File: config.mk
export PLATFORM = asap7
export DESIGN_NAME = prod_accum_flat
export DESIGN_NICKNAME = d
export VERILOG_FILES = /design/src/rtl/prod_accum_if.sv /design/src/rtl/prod_accum.sv /design/src/flat_wrapper.sv
export SDC_FILE = /design/constraint.sdc
export NUM_CORES = 1
export LEC_CHECK = 0
export BUFFER_PORTS_ARGS = -buffer_cell BUFx2_ASAP7_75t_R
export CORE_ASPECT_RATIO = 1.4
export CORE_UTILIZATION = 50
export CORNER = TC
export DETAILED_ROUTE_END_ITERATION = 16
export HOLD_SLACK_MARGIN = 6.0
export PLACE_DENSITY = 0.79
export SLEW_MARGIN = 20
export SYNTH_ARGS = -nofsm -noshare
export SYNTH_HDL_FRONTEND = slang
export SYNTH_SLANG_ARGS = --single-unit
File: constraint.sdc
# times in ps, capacitances in fF
create_clock -name clk -period 600 [get_ports clk]
set_input_delay 90 -clock clk [delete_from_list [all_inputs] [get_ports clk]]
set_output_delay 90 -clock clk [all_outputs]
set_load 1 [all_outputs]
File: src/rtl/prod_accum_if.sv
// prod_accum_if
// Bundles the two valid/ready handshakes around the product accumulator.
// The input side carries 16-bit signed products from the multiplier glue.
// The output side carries completed, saturated sums and their sticky saturation flag.
//
// Ports and modports:
//   ACC_W     : width of the result bus
//   in_valid  : in_data holds a product (producer -> accumulator)
//   in_data   : signed 16-bit product (producer -> accumulator)
//   in_ready  : accumulator accepts a product this cycle (accumulator -> producer)
//   out_valid : out_data/sat hold a completed result (accumulator -> consumer)
//   out_data  : signed saturated sum (accumulator -> consumer)
//   sat       : saturation occurred during this result (accumulator -> consumer)
//   out_ready : consumer takes the result this cycle (consumer -> accumulator)
//   slave     : the accumulator's view of the bus
//   master    : the surrounding logic's view (drives products, takes results)
interface prod_accum_if #(
  parameter int ACC_W = 24
);
  logic                    in_valid;
  logic signed [15:0]      in_data;
  logic                    in_ready;
  logic                    out_valid;
  logic signed [ACC_W-1:0] out_data;
  logic                    sat;
  logic                    out_ready;

  modport slave (
    input  in_valid, in_data, out_ready,
    output in_ready, out_valid, out_data, sat
  );

  modport master (
    output in_valid, in_data, out_ready,
    input  in_ready, out_valid, out_data, sat
  );
endinterface

File: src/rtl/prod_accum.sv
// prod_accum
// Sums N consecutive signed 16-bit products into a saturating ACC_W-bit result.
// It presents each finished sum, held until the consumer takes it.
//
// Parameters:
//   N     : products per result (1..255)
//   ACC_W : accumulator/result width (16..32)
// Ports:
//   clk : clock, rising edge
//   rst : asynchronous, active-high reset
//   bus : prod_accum_if.slave (product input handshake, result output handshake)
module prod_accum #(
  parameter int N     = 4,
  parameter int ACC_W = 24
) (
  input  logic         clk,
  input  logic         rst,
  prod_accum_if.slave  bus
);

  localparam int CW = $clog2(N + 1);

  // Saturation bounds, expressed one bit wider than the accumulator so the
  // raw sum can be compared against them without overflow.
  localparam logic signed [ACC_W:0] MAX_S = {2'b00, {(ACC_W-1){1'b1}}};
  localparam logic signed [ACC_W:0] MIN_S = {2'b11, {(ACC_W-1){1'b0}}};

  typedef enum logic [1:0] {
    INIT = 2'd0,
    ACC  = 2'd1,
    DONE = 2'd2
  } state_t;

  state_t                  state_q, state_d;
  logic signed [ACC_W-1:0] acc_q, acc_d;
  logic [CW-1:0]           count_q, count_d;
  logic                    sat_int_q, sat_int_d;
  logic signed [ACC_W-1:0] out_data_q, out_data_d;
  logic                    sat_q, sat_d;
  logic                    out_valid_q, out_valid_d;

  logic signed [ACC_W:0]   sum_wide;
  logic signed [ACC_W-1:0] sum_clamped;
  logic                    clamp_hi;
  logic                    clamp_lo;
  logic                    accept;
  logic                    last_beat;

  assign bus.in_ready  = (state_q == ACC);
  assign bus.out_valid = out_valid_q;
  assign bus.out_data  = out_data_q;
  assign bus.sat       = sat_q;

  // Saturating adder: both operands are sign-extended to ACC_W+1 bits.
  // That width holds any acc + product without wrap, so overflow is detected
  // by comparing against the widened bounds.
  always_comb begin
    sum_wide    = {acc_q[ACC_W-1], acc_q} + {{(ACC_W-15){bus.in_data[15]}}, bus.in_data};
    clamp_hi    = (sum_wide > MAX_S);
    clamp_lo    = (sum_wide < MIN_S);
    sum_clamped = sum_wide[ACC_W-1:0];
    if (clamp_hi) begin
      sum_clamped = MAX_S[ACC_W-1:0];
    end else if (clamp_lo) begin
      sum_clamped = MIN_S[ACC_W-1:0];
    end
  end

  assign accept    = bus.in_valid && (state_q == ACC);
  assign last_beat = (count_q == CW'(N - 1));

  // Next-state logic. The final beat of a batch bypasses the accumulator and
  // writes the clamped sum straight into the output register.
  // acc/count/sat_int are cleared on that same edge, so the next batch starts
  // clean as soon as the result has been taken.
  always_comb begin
    state_d     = state_q;
    acc_d       = acc_q;
    count_d     = count_q;
    sat_int_d   = sat_int_q;
    out_data_d  = out_data_q;
    sat_d       = sat_q;
    out_valid_d = out_valid_q;

    unique case (state_q)
      INIT: begin
        acc_d     = '0;
        count_d   = '0;
        sat_int_d = 1'b0;
        state_d   = ACC;
      end
      ACC: begin
        if (accept) begin
          if (last_beat) begin
            out_data_d  = sum_clamped;
            sat_d       = sat_int_q | clamp_hi | clamp_lo;
            out_valid_d = 1'b1;
            acc_d       = '0;
            count_d     = '0;
            sat_int_d   = 1'b0;
            state_d     = DONE;
          end else begin
            acc_d     = sum_clamped;
            count_d   = count_q + CW'(1);
            sat_int_d = sat_int_q | clamp_hi | clamp_lo;
          end
        end
      end
      DONE: begin
        if (out_valid_q && bus.out_ready) begin
          out_valid_d = 1'b0;
          state_d     = ACC;
        end
      end
      default: begin
        state_d = INIT;
      end
    endcase
  end

  // State registers; reset aborts any partial batch and any pending result.
  always_ff @(posedge clk or posedge rst) begin
    if (rst) begin
      state_q     <= INIT;
      acc_q       <= '0;
      count_q     <= '0;
      sat_int_q   <= 1'b0;
      out_data_q  <= '0;
      sat_q       <= 1'b0;
      out_valid_q <= 1'b0;
    end else begin
      state_q     <= state_d;
      acc_q       <= acc_d;
      count_q     <= count_d;
      sat_int_q   <= sat_int_d;
      out_data_q  <= out_data_d;
      sat_q       <= sat_d;
      out_valid_q <= out_valid_d;
    end
  end

endmodule

File: src/flat_wrapper.sv
// flat-port wrapper written by rule: the top's interface ports become plain ports
module prod_accum_flat 
#(
  parameter int N     = 4,
  parameter int ACC_W = 24
)
  (clk, rst, bus_in_valid, bus_in_data, bus_out_ready, bus_in_ready, bus_out_valid, bus_out_data, bus_sat);
  prod_accum_if #(.ACC_W(ACC_W)) bus_i ();
  input  logic clk;
  input  logic rst;
  input wire logic [$bits(bus_i.in_valid)-1:0] bus_in_valid;
  input wire logic [$bits(bus_i.in_data)-1:0] bus_in_data;
  input wire logic [$bits(bus_i.out_ready)-1:0] bus_out_ready;
  output wire logic [$bits(bus_i.in_ready)-1:0] bus_in_ready;
  output wire logic [$bits(bus_i.out_valid)-1:0] bus_out_valid;
  output wire logic [$bits(bus_i.out_data)-1:0] bus_out_data;
  output wire logic [$bits(bus_i.sat)-1:0] bus_sat;
  assign bus_i.in_valid = bus_in_valid;
  assign bus_i.in_data = bus_in_data;
  assign bus_i.out_ready = bus_out_ready;
  assign bus_in_ready = bus_i.in_ready;
  assign bus_out_valid = bus_i.out_valid;
  assign bus_out_data = bus_i.out_data;
  assign bus_sat = bus_i.sat;
  prod_accum #(.N(N), .ACC_W(ACC_W)) u_core (.clk(clk), .rst(rst), .bus(bus_i));
endmodule
==> flow_summary.yaml, run 1 <==
sta:
  worst_pin_slew_ps: 110
  timing.fmax_mhz: 1740
  min_period_ps: 574
  setup-violations-final: 0
  final-max-slew-violation-count: 0
  setup_repair_after_global_routing_missed_its_margin: "no"
  hold_viol_final: 0
  finClkSkew_ps: 5.37
  worst_slew_margin_rel_pct: 65.6
  timing.final.crit_share_pct: 95.7
  hold_slack_ps: 38.1
clock_network:
  cts_sinks: 56
  setup_buffers_after_cts: 0
  cts.clk_slew.worst_paths_ps: 32
  clock_tree.root_cell: "BUFx4_ASAP7_75t_R"
  cts_tree: "done"
  cts-htree-levels: 2
  worst_skew_pair.late_latency_ps: 61
  cts-root-to-sink-buffers: 2
  postCtsResizedCells: 0
  numCtsBuffers: 5
  post_cts_hold_buffer_count: 0
floorplanning:
  placementRows: 48
  core_um2: 122
  start_util_pct: 51.4
  floorplan.die.height_um: 15.2
  fp.dieW_um: 11.5
  die_area_um2: 175
  io_pins: 47
routing:
  m4_wirelength_um: 112
  postRouteAntennaNets: 0
  detailroute.via_count: 4799
  wl_m2_um: 449
  avgViaCountPerCell: 7.19
  drc: 0
  first_iter_violations: 144
  post_drt_wl_per_cell_um: 2.02
  drt_pass1_iterations: 4
  finalWirelength_um: 1350
  detailroute.wirelength.m3_um: 749
synth:
  syn_inst: 467
  synth_compound_gate_area_share_pct: 27.7
  post_synth_main_area_contributors: "DFFASRHQNx1_ASAP7_75t_R (34%), XNOR2x2_ASAP7_75t_R (6.7%), INVx1_ASAP7_75t_R (4.9%), AND2x2_ASAP7_75t_R (4.7%), OA21x2_ASAP7_75t_R (4.1%)"
  synth.cell_area_um2: 62.7
  yosys.cell_types.count: 41
  synthesis.area_per_instance_um2: 0.134
  synth_simple_gate_area_share_pct: 18.0
  synthDominantCellAreaShare_pct: 33.9
  synthesis.yosys.warnings: 1
  synth-async-reset-ratio_pct: 100
  yosys.area_share.xor_xnor_pct: 10.4
  synth-seq-cells: 56
  yosys.area.top_type: "DFFASRHQNx1_ASAP7_75t_R"
  yosysSeqAreaShare_pct: 33.9
  synth_comb_area_leader: "compound AO/OA/AOI/OAI gates"
  synth-main-ff-cell: "DFFASRHQNx1_ASAP7_75t_R"
  yosys.area_share.adder_pct: 1.70
layout:
  finish.utilization_pct: 59.6
  most-common-layout-cells: "INVx1_ASAP7_75t_R (69), DFFASRHQNx1_ASAP7_75t_R (56), TIEHIx1_ASAP7_75t_R (56), BUFx2_ASAP7_75t_R (46), AND2x2_ASAP7_75t_R (34)"
  area_growth_pct: 15.8
  ratio_of_cells_with_drive_above_1_in_the_final_layout_pct: 36.4
  most_common_cell_after_layout_fill_and_taps_aside: "INVx1_ASAP7_75t_R"
  antennaDiodeCount: 0
  final_net_count: 592
  fillCellCount: 663
setup_path:
  worst_path_largest_cell_delay_ps: 85
  cpMaxStageDelayCell: "FAx1_ASAP7_75t_R"
  setup_crit_end_kind: "flop"
  largest_fanout_on_the_critical_path: 9
  critPathKind: "flop to flop"
  timing.critical_path.required_ps: 645
  worstSetupStartpointType: "flop"
  worstPathCellList: "INVx1 > OA211x2 > OR2x2 > AO221x1 > AOI21x1 > AOI22x1 > AND2x2 > OR3x1 > FAx1 > BUFx3 > OR2x2 > BUFx3 > OA21x2 > NAND2x1 > OA21x2"
  worstPathArrival_ps: 619
global_routing:
  gr-total-overflow: 0
  grtUsageTotal_pct: 9.39
  grt_start_max_net_pins: 57
  vias_in_the_first_global_route: 4392
  grt_first_pass_wirelength_um: 2140
worst_hold_path:
  hold_class: "input port to flop"
run_status:
  run_status: "completed"
placement:
  detailed_place_hpwl_um: 1010
  globalplace.congestion: 0.588
  portBuffers: 46
power_and_ir_drop:
  vdd_drop_max_v: 0.00373
  power_density_mw_per_mm2: 12400
  p_leak_nw: 48.9
flow_run:
  cap_violations: 0
[power breakdown]
group          switching, mW  internal (mW)
logic                  0.291          0.298
clock network         0.0356         0.0347
registers             0.0553          0.184
total                  0.382          0.517
[metrics by stage]
step / cells / TNS, ps / area [um2] / total power [mW] / worst slack, ps
final: 667 / 0 / 72.6 / 0.899 / 25.8
after global routing: 667 / 0 / 72.6 / 0.930 / 13.4
after CTS: 664 / 0 / 72.0 / 0.893 / 8.73
after detailed placement: 656 / -165 / 70.9 / 0.823 / -15.2
after global placement: 656 / -19.2 / 70.9 / 0.817 / -5.34
after floorplan: 522 / 0 / 65.1 / 0.729 / 62.7
[registers in the layout (all words and copies together), names as in the netlist]
name	cells
u_core.acc_q	24
u_core.bus.sat	1
u_core.sat_int_q	1
u_core.bus.out_valid	1
u_core.bus.out_data	24
u_core.state_q	2
u_core.count_q	3
[layout make-up]
type / count / area, um2 / area share (%)
well taps: 96 / 2.80 / 3.86
flip-flops and latches: 56 / 21.2 / 29.3
tie cells: 56 / 2.45 / 3.38
inverters: 73 / 3.27 / 4.50
clock buffers: 8 / 1.09 / 1.51
repair buffers: 67 / 5.51 / 7.60
multi-input cells: 311 / 36.2 / 49.9
[logic make-up after synthesis]
family | Yosys count
compound gates | 142
xor+xnor | 40
fa+ha+maj | 7
buf+inv | 99
flops | 56
other cells | 1
simple gates | 122
[critical path, delay by kind of cell, from the launching register on]
kind / cells / cell delay, ps
AND/OR/NAND/NOR: 5 / 136
AO/OA/AOI/OAI: 6 / 178
adder cells (fa/ha/maj): 1 / 85
buffers and inverters: 3 / 81
flip-flops: 1 / 74
[path summary, 6_finish.rpt]
check                                             start                                  to  slack [ps]  cells after the start
max in group asynchronous                           rst        u_core.acc_q[13]$_DFFE_PP0P_         448                      4
max reg2reg                u_core.acc_q[13]$_DFFE_PP0P_  u_core.bus.out_data[8]$_DFFE_PP0P_          26                     15
min reg2reg                 u_core.acc_q[2]$_DFFE_PP0P_         u_core.acc_q[2]$_DFFE_PP0P_          56                      1
min in group asynchronous                           rst       u_core.count_q[1]$_DFFE_PP0P_          42                      2
max                        u_core.acc_q[13]$_DFFE_PP0P_  u_core.bus.out_data[8]$_DFFE_PP0P_          26                     15
min                                       bus_out_ready    u_core.bus.out_valid$_DFFE_PP0P_          38                      2
[cells in the mapped netlist (3+ instances only)]
cell,count
BUFx2_ASAP7_75t_R,24
AND2x2_ASAP7_75t_R,34
OR4x1_ASAP7_75t_R,8
AND5x1_ASAP7_75t_R,4
OA211x2_ASAP7_75t_R,7
OR2x2_ASAP7_75t_R,13
INVx1_ASAP7_75t_R,70
AO21x1_ASAP7_75t_R,24
NAND2x1_ASAP7_75t_R,14
OR3x1_ASAP7_75t_R,13
OR5x1_ASAP7_75t_R,3
XNOR2x2_ASAP7_75t_R,26
AOI21x1_ASAP7_75t_R,19
AND4x1_ASAP7_75t_R,11
AO22x1_ASAP7_75t_R,9
AO32x1_ASAP7_75t_R,8
AO31x2_ASAP7_75t_R,3
OAI21x1_ASAP7_75t_R,9
OAI22x1_ASAP7_75t_R,14
MAJx2_ASAP7_75t_R,5
XNOR2x1_ASAP7_75t_R,7
OA21x2_ASAP7_75t_R,25
AO221x1_ASAP7_75t_R,13
NOR2x1_ASAP7_75t_R,5
DFFASRHQNx1_ASAP7_75t_R,56
AND3x1_ASAP7_75t_R,15
XOR2x2_ASAP7_75t_R,7
[metal layers]
layer / share of wire (%) / GRT usage (%)
M4: 8.3 / 1.76
M6: 0 / 0
M5: 3.0 / 2.56
M7: 0 / 0
M3: 55 / 21.2
M2: 33 / 19.8
No activity file was read; power rests on OpenSTA's default activity.
==> inputs of run 2 (changes only) <==
--- a/config.mk
+++ b/config.mk
@@ -7,11 +7,11 @@
 export LEC_CHECK = 0
 export BUFFER_PORTS_ARGS = -buffer_cell BUFx2_ASAP7_75t_R
 export CORE_ASPECT_RATIO = 1.4
-export CORE_UTILIZATION = 50
+export CORE_UTILIZATION = 40
 export CORNER = TC
 export DETAILED_ROUTE_END_ITERATION = 16
 export HOLD_SLACK_MARGIN = 6.0
-export PLACE_DENSITY = 0.79
+export PLACE_DENSITY = 0.68
 export SLEW_MARGIN = 20
 export SYNTH_ARGS = -nofsm -noshare
 export SYNTH_HDL_FRONTEND = slang
==> run 2 against run 1 <==
  * Register-to-register slack better by 17 ps
  * Worst hold slack improved by 0.89 ps
  * Sequential share of layout area increased by 0.19 points
  * Global-route usage down 1.5 points
  * Flip-flop and latch count is the same
  * Sequential power barely moved
  * Clock skew increased by 1.4 ps
  * Setup slack better by 17 ps
  * First-iteration DRC count down 5.6%
  * Utilization decreased by 13 points
==> flow_summary.yaml, run 2 (synthesized netlist as in run 1, its figures left out) <==
global_routing:
  grtUsageTotal_pct: 7.87
  gr-total-overflow: 0
  grt_first_pass_wirelength_um: 2190
  vias_in_the_first_global_route: 4350
  grt_start_max_net_pins: 57
setup_path:
  critPathKind: "flop to flop"
  cpMaxStageDelayCell: "DFFASRHQNx1_ASAP7_75t_R"
  combined_buffer_and_inverter_count_along_the_critical_path: 3
  setup_crit_end_kind: "flop"
  worstSetupStartpointType: "flop"
  timing.critical_path.required_ps: 645
  worstPathCellList: "INVx1 > OA211x2 > OR2x2 > AO221x1 > AOI21x1 > AOI22x1 > AND2x2 > OR3x1 > FAx1 > BUFx3 > AND2x2 > BUFx3 > OA21x2 > NAND2x1 > OA21x2"
  path_delay_family: "compound AO/OA/AOI/OAI gates"
  worstPathArrival_ps: 602
  largest_fanout_on_the_critical_path: 9
  worst_path_largest_cell_delay_ps: 76
placement:
  globalplace.congestion: 0.591
  placed_area_um2: 70.6
  detailed_place_hpwl_um: 1020
  portBuffers: 46
power_and_ir_drop:
  power_density_mw_per_mm2: 12200
  p_leak_nw: 47.8
  vdd_drop_max_v: 0.00302
sta:
  final-max-slew-violation-count: 0
  timing.final.crit_share_pct: 92.8
  worst_pin_slew_ps: 126
  finClkSkew_ps: 6.73
  setup_repair_after_global_routing_missed_its_margin: "no"
  setup-violations-final: 0
  hold_slack_ps: 39.0
  hold_viol_final: 0
  final.setup.tns_ps: 0
  timing.fmax_mhz: 1800
  min_period_ps: 557
  worst_slew_margin_rel_pct: 60.6
routing:
  drc: 0
  wl_m2_um: 496
  finalWirelength_um: 1360
  detailroute.via_count: 4699
  first_iter_violations: 136
  m4_wirelength_um: 86
  detailroute.wirelength.m3_um: 744
  postRouteAntennaNets: 0
  post_drt_wl_per_cell_um: 2.03
  drt_pass1_iterations: 4
  avgViaCountPerCell: 6.99
clock_network:
  clock_tree.root_cell: "BUFx4_ASAP7_75t_R"
  worst_skew_pair.late_latency_ps: 62
  post_cts_hold_buffer_count: 0
  cts-htree-levels: 2
  postCtsResizedCells: 0
  numCtsBuffers: 5
  cts-root-to-sink-buffers: 2
  cts.clk_slew.worst_paths_ps: 31
  cts_tree: "done"
  cts_sinks: 56
floorplanning:
  die_area_um2: 211
  io_pins: 47
  core_um2: 154
  fp.dieW_um: 12.6
  start_util_pct: 40.8
  floorplan.die.height_um: 16.8
  placementRows: 54
layout:
  most-common-layout-cells: "INVx1_ASAP7_75t_R (69), DFFASRHQNx1_ASAP7_75t_R (56), TIEHIx1_ASAP7_75t_R (56), BUFx2_ASAP7_75t_R (47), AND2x2_ASAP7_75t_R (34)"
  final_area_um2: 72.1
  area_growth_pct: 15.1
  antennaDiodeCount: 0
  multiInputGateArea_um2: 36.2
  final_net_count: 585
  most_common_cell_after_layout_fill_and_taps_aside: "INVx1_ASAP7_75t_R"
  fillCellCount: 812
  layout.area.seq_um2: 21.2
  ratio_of_cells_with_drive_above_1_in_the_final_layout_pct: 35.6
worst_hold_path:
  hold_class: "input port to flop"
run_status:
  run_status: "completed"
flow_run:
  cap_violations: 0
run 2: cell count changes in the layout (fill, tap and decap cells not counted), sizes merged:
cell	before	now
BUF	75	67
INV	73	74
run 2: worst paths after layout:
kind                                         startpoint                                  to  slack [ps]  cells after the start
setup / recovery           u_core.acc_q[13]$_DFFE_PP0P_  u_core.bus.out_data[6]$_DFFE_PP0P_          43                     15
hold / removal                            bus_out_ready    u_core.bus.out_valid$_DFFE_PP0P_          39                      2
setup reg to reg           u_core.acc_q[13]$_DFFE_PP0P_  u_core.bus.out_data[6]$_DFFE_PP0P_          43                     15
hold reg to reg             u_core.acc_q[2]$_DFFE_PP0P_         u_core.acc_q[2]$_DFFE_PP0P_          56                      1
max in group asynchronous                           rst  u_core.bus.out_data[3]$_DFFE_PP0P_         453                      4
min in group asynchronous                           rst        u_core.acc_q[22]$_DFFE_PP0P_          40                      2
run 2: where the power goes:
group          switching (mW)  internal [mW]
clock                  0.0356         0.0246
sequential             0.0579          0.184
combinational           0.285          0.292
run 2: final cells by class:
cell class	instances	area share [%]
well taps	108	4.37
flip-flops and latches	56	29.4
inverters	73	4.53
clock inverters	1	0.101
multi-input cells	311	50.2
repair buffers	60	6.84
clock buffers	7	1.09
tie cells	56	3.40
run 2: stage by stage:
step | total power [mW] | instances | utilization, % | worst slack, ps
finish | 0.879 | 672 | 47.0 | 43.0
global route | 0.914 | 672 | 47.0 | 24.9
CTS | 0.877 | 669 | 46.6 | 1.59
detailed placement | 0.816 | 661 | 46.0 | -23.9
global placement | 0.813 | 661 | 46.0 | -5.65
floorplan | 0.729 | 522 | - | 62.7
run 2: timing repair:
item,in CTS,in global routing
hold endpoints to repair,0,0
setup endpoints to repair,0,17
setup buffers,0,1
run 2: layer usage:
metal / global-route usage [%] / part of all wire [%] / vias to the layer above
M7: 0 / 0 / -
M6: 0 / 0 / 0
M5: 2.16 / 2.7 / 0
M4: 1.13 / 6.3 / 34
M3: 17.5 / 55 / 264
M2: 17.2 / 36 / 2658
M1: - / - / 1743
==> inputs of run 3 (changes only) <==
--- a/config.mk
+++ b/config.mk
@@ -5,13 +5,14 @@
 export SDC_FILE = /design/constraint.sdc
 export NUM_CORES = 1
 export LEC_CHECK = 0
+export ABC_CLOCK_PERIOD_IN_PS = 600
 export BUFFER_PORTS_ARGS = -buffer_cell BUFx2_ASAP7_75t_R
 export CORE_ASPECT_RATIO = 1.4
 export CORE_UTILIZATION = 40
 export CORNER = TC
 export DETAILED_ROUTE_END_ITERATION = 16
 export HOLD_SLACK_MARGIN = 6.0
-export PLACE_DENSITY = 0.68
+export PLACE_DENSITY_LB_ADDON = 0.15
 export SLEW_MARGIN = 20
 export SYNTH_ARGS = -nofsm -noshare
 export SYNTH_HDL_FRONTEND = slang
==> run 3 against run 2 <==
  * Sequential power barely moved
  * Critical endpoint is now u_core.bus.out_data[7]$_DFFE_PP0P_
  * Design area rose by 0.36%
  * Highest routed layer unchanged
  * Largest cell class unchanged
  * Largest power group unchanged
  * Routed wire length rose by 4.2%
  * Setup slack got worse by 0.34 ps
==> flow_summary.yaml, run 3 (synthesized netlist as in run 1, its figures left out) <==
run_status:
  run_status: "completed"
sta:
  min_period_ps: 557
  hold_viol_final: 0
  setup_repair_after_global_routing_missed_its_margin: "no"
  hold_slack_ps: 32.8
  timing.fmax_mhz: 1790
  worst_slew_margin_rel_pct: 64.0
  worst_pin_slew_ps: 115
  finClkSkew_ps: 5.04
  final-max-slew-violation-count: 0
  setup-violations-final: 0
  timing.final.crit_share_pct: 92.9
global_routing:
  vias_in_the_first_global_route: 4259
  gr-total-overflow: 0
  grt_start_max_net_pins: 57
  grtUsageTotal_pct: 8.13
  grt_first_pass_wirelength_um: 2230
floorplanning:
  floorplan.die.height_um: 16.8
  placementRows: 54
  core_um2: 154
  die_area_um2: 211
  fp.dieW_um: 12.6
  start_util_pct: 40.8
  io_pins: 47
routing:
  postRouteAntennaNets: 0
  first_iter_violations: 126
  detailroute.via_count: 4650
  avgViaCountPerCell: 6.91
  drc: 0
  post_drt_wl_per_cell_um: 2.11
  finalWirelength_um: 1420
  drt_pass1_iterations: 4
placement:
  place.detailed.instances: 662
  globalplace.congestion: 0.587
  detailed_place_hpwl_um: 1080
  portBuffers: 46
clock_network:
  cts-htree-levels: 2
  cts_sinks: 56
  numCtsBuffers: 5
  worst_skew_pair.late_latency_ps: 63
  cts_tree: "done"
  cts.clk_slew.worst_paths_ps: 35
  clock_tree.root_cell: "BUFx4_ASAP7_75t_R"
  cts-root-to-sink-buffers: 2
  postCtsResizedCells: 0
setup_path:
  path_delay_family: "compound AO/OA/AOI/OAI gates"
  timing.critical_path.to: "u_core.bus.out_data[7]$_DFFE_PP0P_"
  worstRegToRegCells: 15
  cpMaxStageDelayCell: "DFFASRHQNx1_ASAP7_75t_R"
  rr_startpoint: "u_core.acc_q[9]$_DFFE_PP0P_"
  worstPathCellList: "XNOR2x1 > AND2x4 > AO32x1 > AO221x1 > AOI21x1 > AOI22x1 > AND2x2 > OR3x1 > FAx1 > BUFx3 > OR2x2 > BUFx3 > OA21x2 > NAND2x1 > OA21x2"
  timing.critical_path.depth: 15
  timing.critical_path.required_ps: 647
  combined_buffer_and_inverter_count_along_the_critical_path: 2
  worstSetupStartpointType: "flop"
  worstSetupStartpoint: "u_core.acc_q[9]$_DFFE_PP0P_"
  worst_path_largest_cell_delay_ps: 79
  worst-r2r-setup-slack_ps: 43
  setup_crit_end_kind: "flop"
  timing.rr.end: "u_core.bus.out_data[7]$_DFFE_PP0P_"
  worstPathArrival_ps: 605
  critPathKind: "flop to flop"
  largest_fanout_on_the_critical_path: 9
power_and_ir_drop:
  power.switching_fraction_pct: 43.8
  seq_power_share_pct: 27.1
  clkPwrFrac_pct: 6.8
  vdd_drop_max_v: 0.00286
  p_leak_nw: 47.8
  p_switching_mw: 0.386
  cellInternalPower_mw: 0.496
  power_density_mw_per_mm2: 12200
  power_frac_comb_pct: 66.1
worst_hold_path:
  hold_class: "input port to flop"
layout:
  ratio_of_cells_with_drive_above_1_in_the_final_layout_pct: 35.8
  area_growth_pct: 15.5
  final_net_count: 586
  most-common-layout-cells: "INVx1_ASAP7_75t_R (69), DFFASRHQNx1_ASAP7_75t_R (56), TIEHIx1_ASAP7_75t_R (56), BUFx2_ASAP7_75t_R (46), AND2x2_ASAP7_75t_R (34)"
  antennaDiodeCount: 0
  layout.cells.non_filler: 673
  most_common_cell_after_layout_fill_and_taps_aside: "INVx1_ASAP7_75t_R"
flow_run:
  cap_violations: 0
[run 3: routing by layer]
metal	GRT usage, %	wire length (um)	up-vias
M7	0	0	-
M6	0	0	0
M5	1.97	36	0
M4	1.30	63	32
M3	18.6	787	173
M2	17.2	533	2702
M1	-	-	1743
[run 3: through the flow]
step	setup TNS (ps)	util [%]	area, um2	worst slack [ps]	power (mW)
after floorplan	0	-	65.1	62.7	0.729
after global placement	-63.0	46.0	70.7	-9.49	0.819
after detailed placement	-203	46.0	70.7	-18.5	0.822
after CTS	0	46.7	71.7	14.9	0.882
after global routing	0	47.1	72.3	20.8	0.919
final	0	47.1	72.3	42.7	0.882
[run 3: power by group through the flow]
stage	registers, mW	logic, mW	clock network, mW
6_report	0.239	0.583	0.0604
3_5_place_dp	0.243	0.579	0
2_1_floorplan	0.222	0.507	0
3_3_place_gp	0.242	0.577	0
4_1_cts	0.239	0.581	0.0621
5_1_grt	0.242	0.612	0.0645
[run 3: worst min path at each step]
stage / cells past startpoint / slack, ps / end / from
floorplan: 1 / 55 / u_core.acc_q[2]$_DFFE_PP0P_ / u_core.acc_q[2]$_DFFE_PP0P_
global placement: 1 / 57 / u_core.acc_q[2]$_DFFE_PP0P_ / u_core.acc_q[2]$_DFFE_PP0P_
detailed placement: 1 / 57 / u_core.acc_q[2]$_DFFE_PP0P_ / u_core.acc_q[2]$_DFFE_PP0P_
CTS: 2 / 31 / u_core.bus.out_valid$_DFFE_PP0P_ / bus_out_ready
global route: 2 / 29 / u_core.bus.out_valid$_DFFE_PP0P_ / bus_out_ready
finish: 2 / 33 / u_core.bus.out_valid$_DFFE_PP0P_ / bus_out_ready
[run 3: area by class of cell]
type	count	area, um2
clock buffers	5	0.510
flip-flops and latches	56	21.2
clock inverters	3	0.525
fillers	825	81.2
multi-input cells	311	36.2
tie cells	56	2.45
repair buffers	61	5.02
well taps	108	3.15
inverters	73	3.27
[run 3: timing repair]
item,CTS,global route
hold buffers,0,0
setup endpoints to repair,0,11
setup buffers,0,1
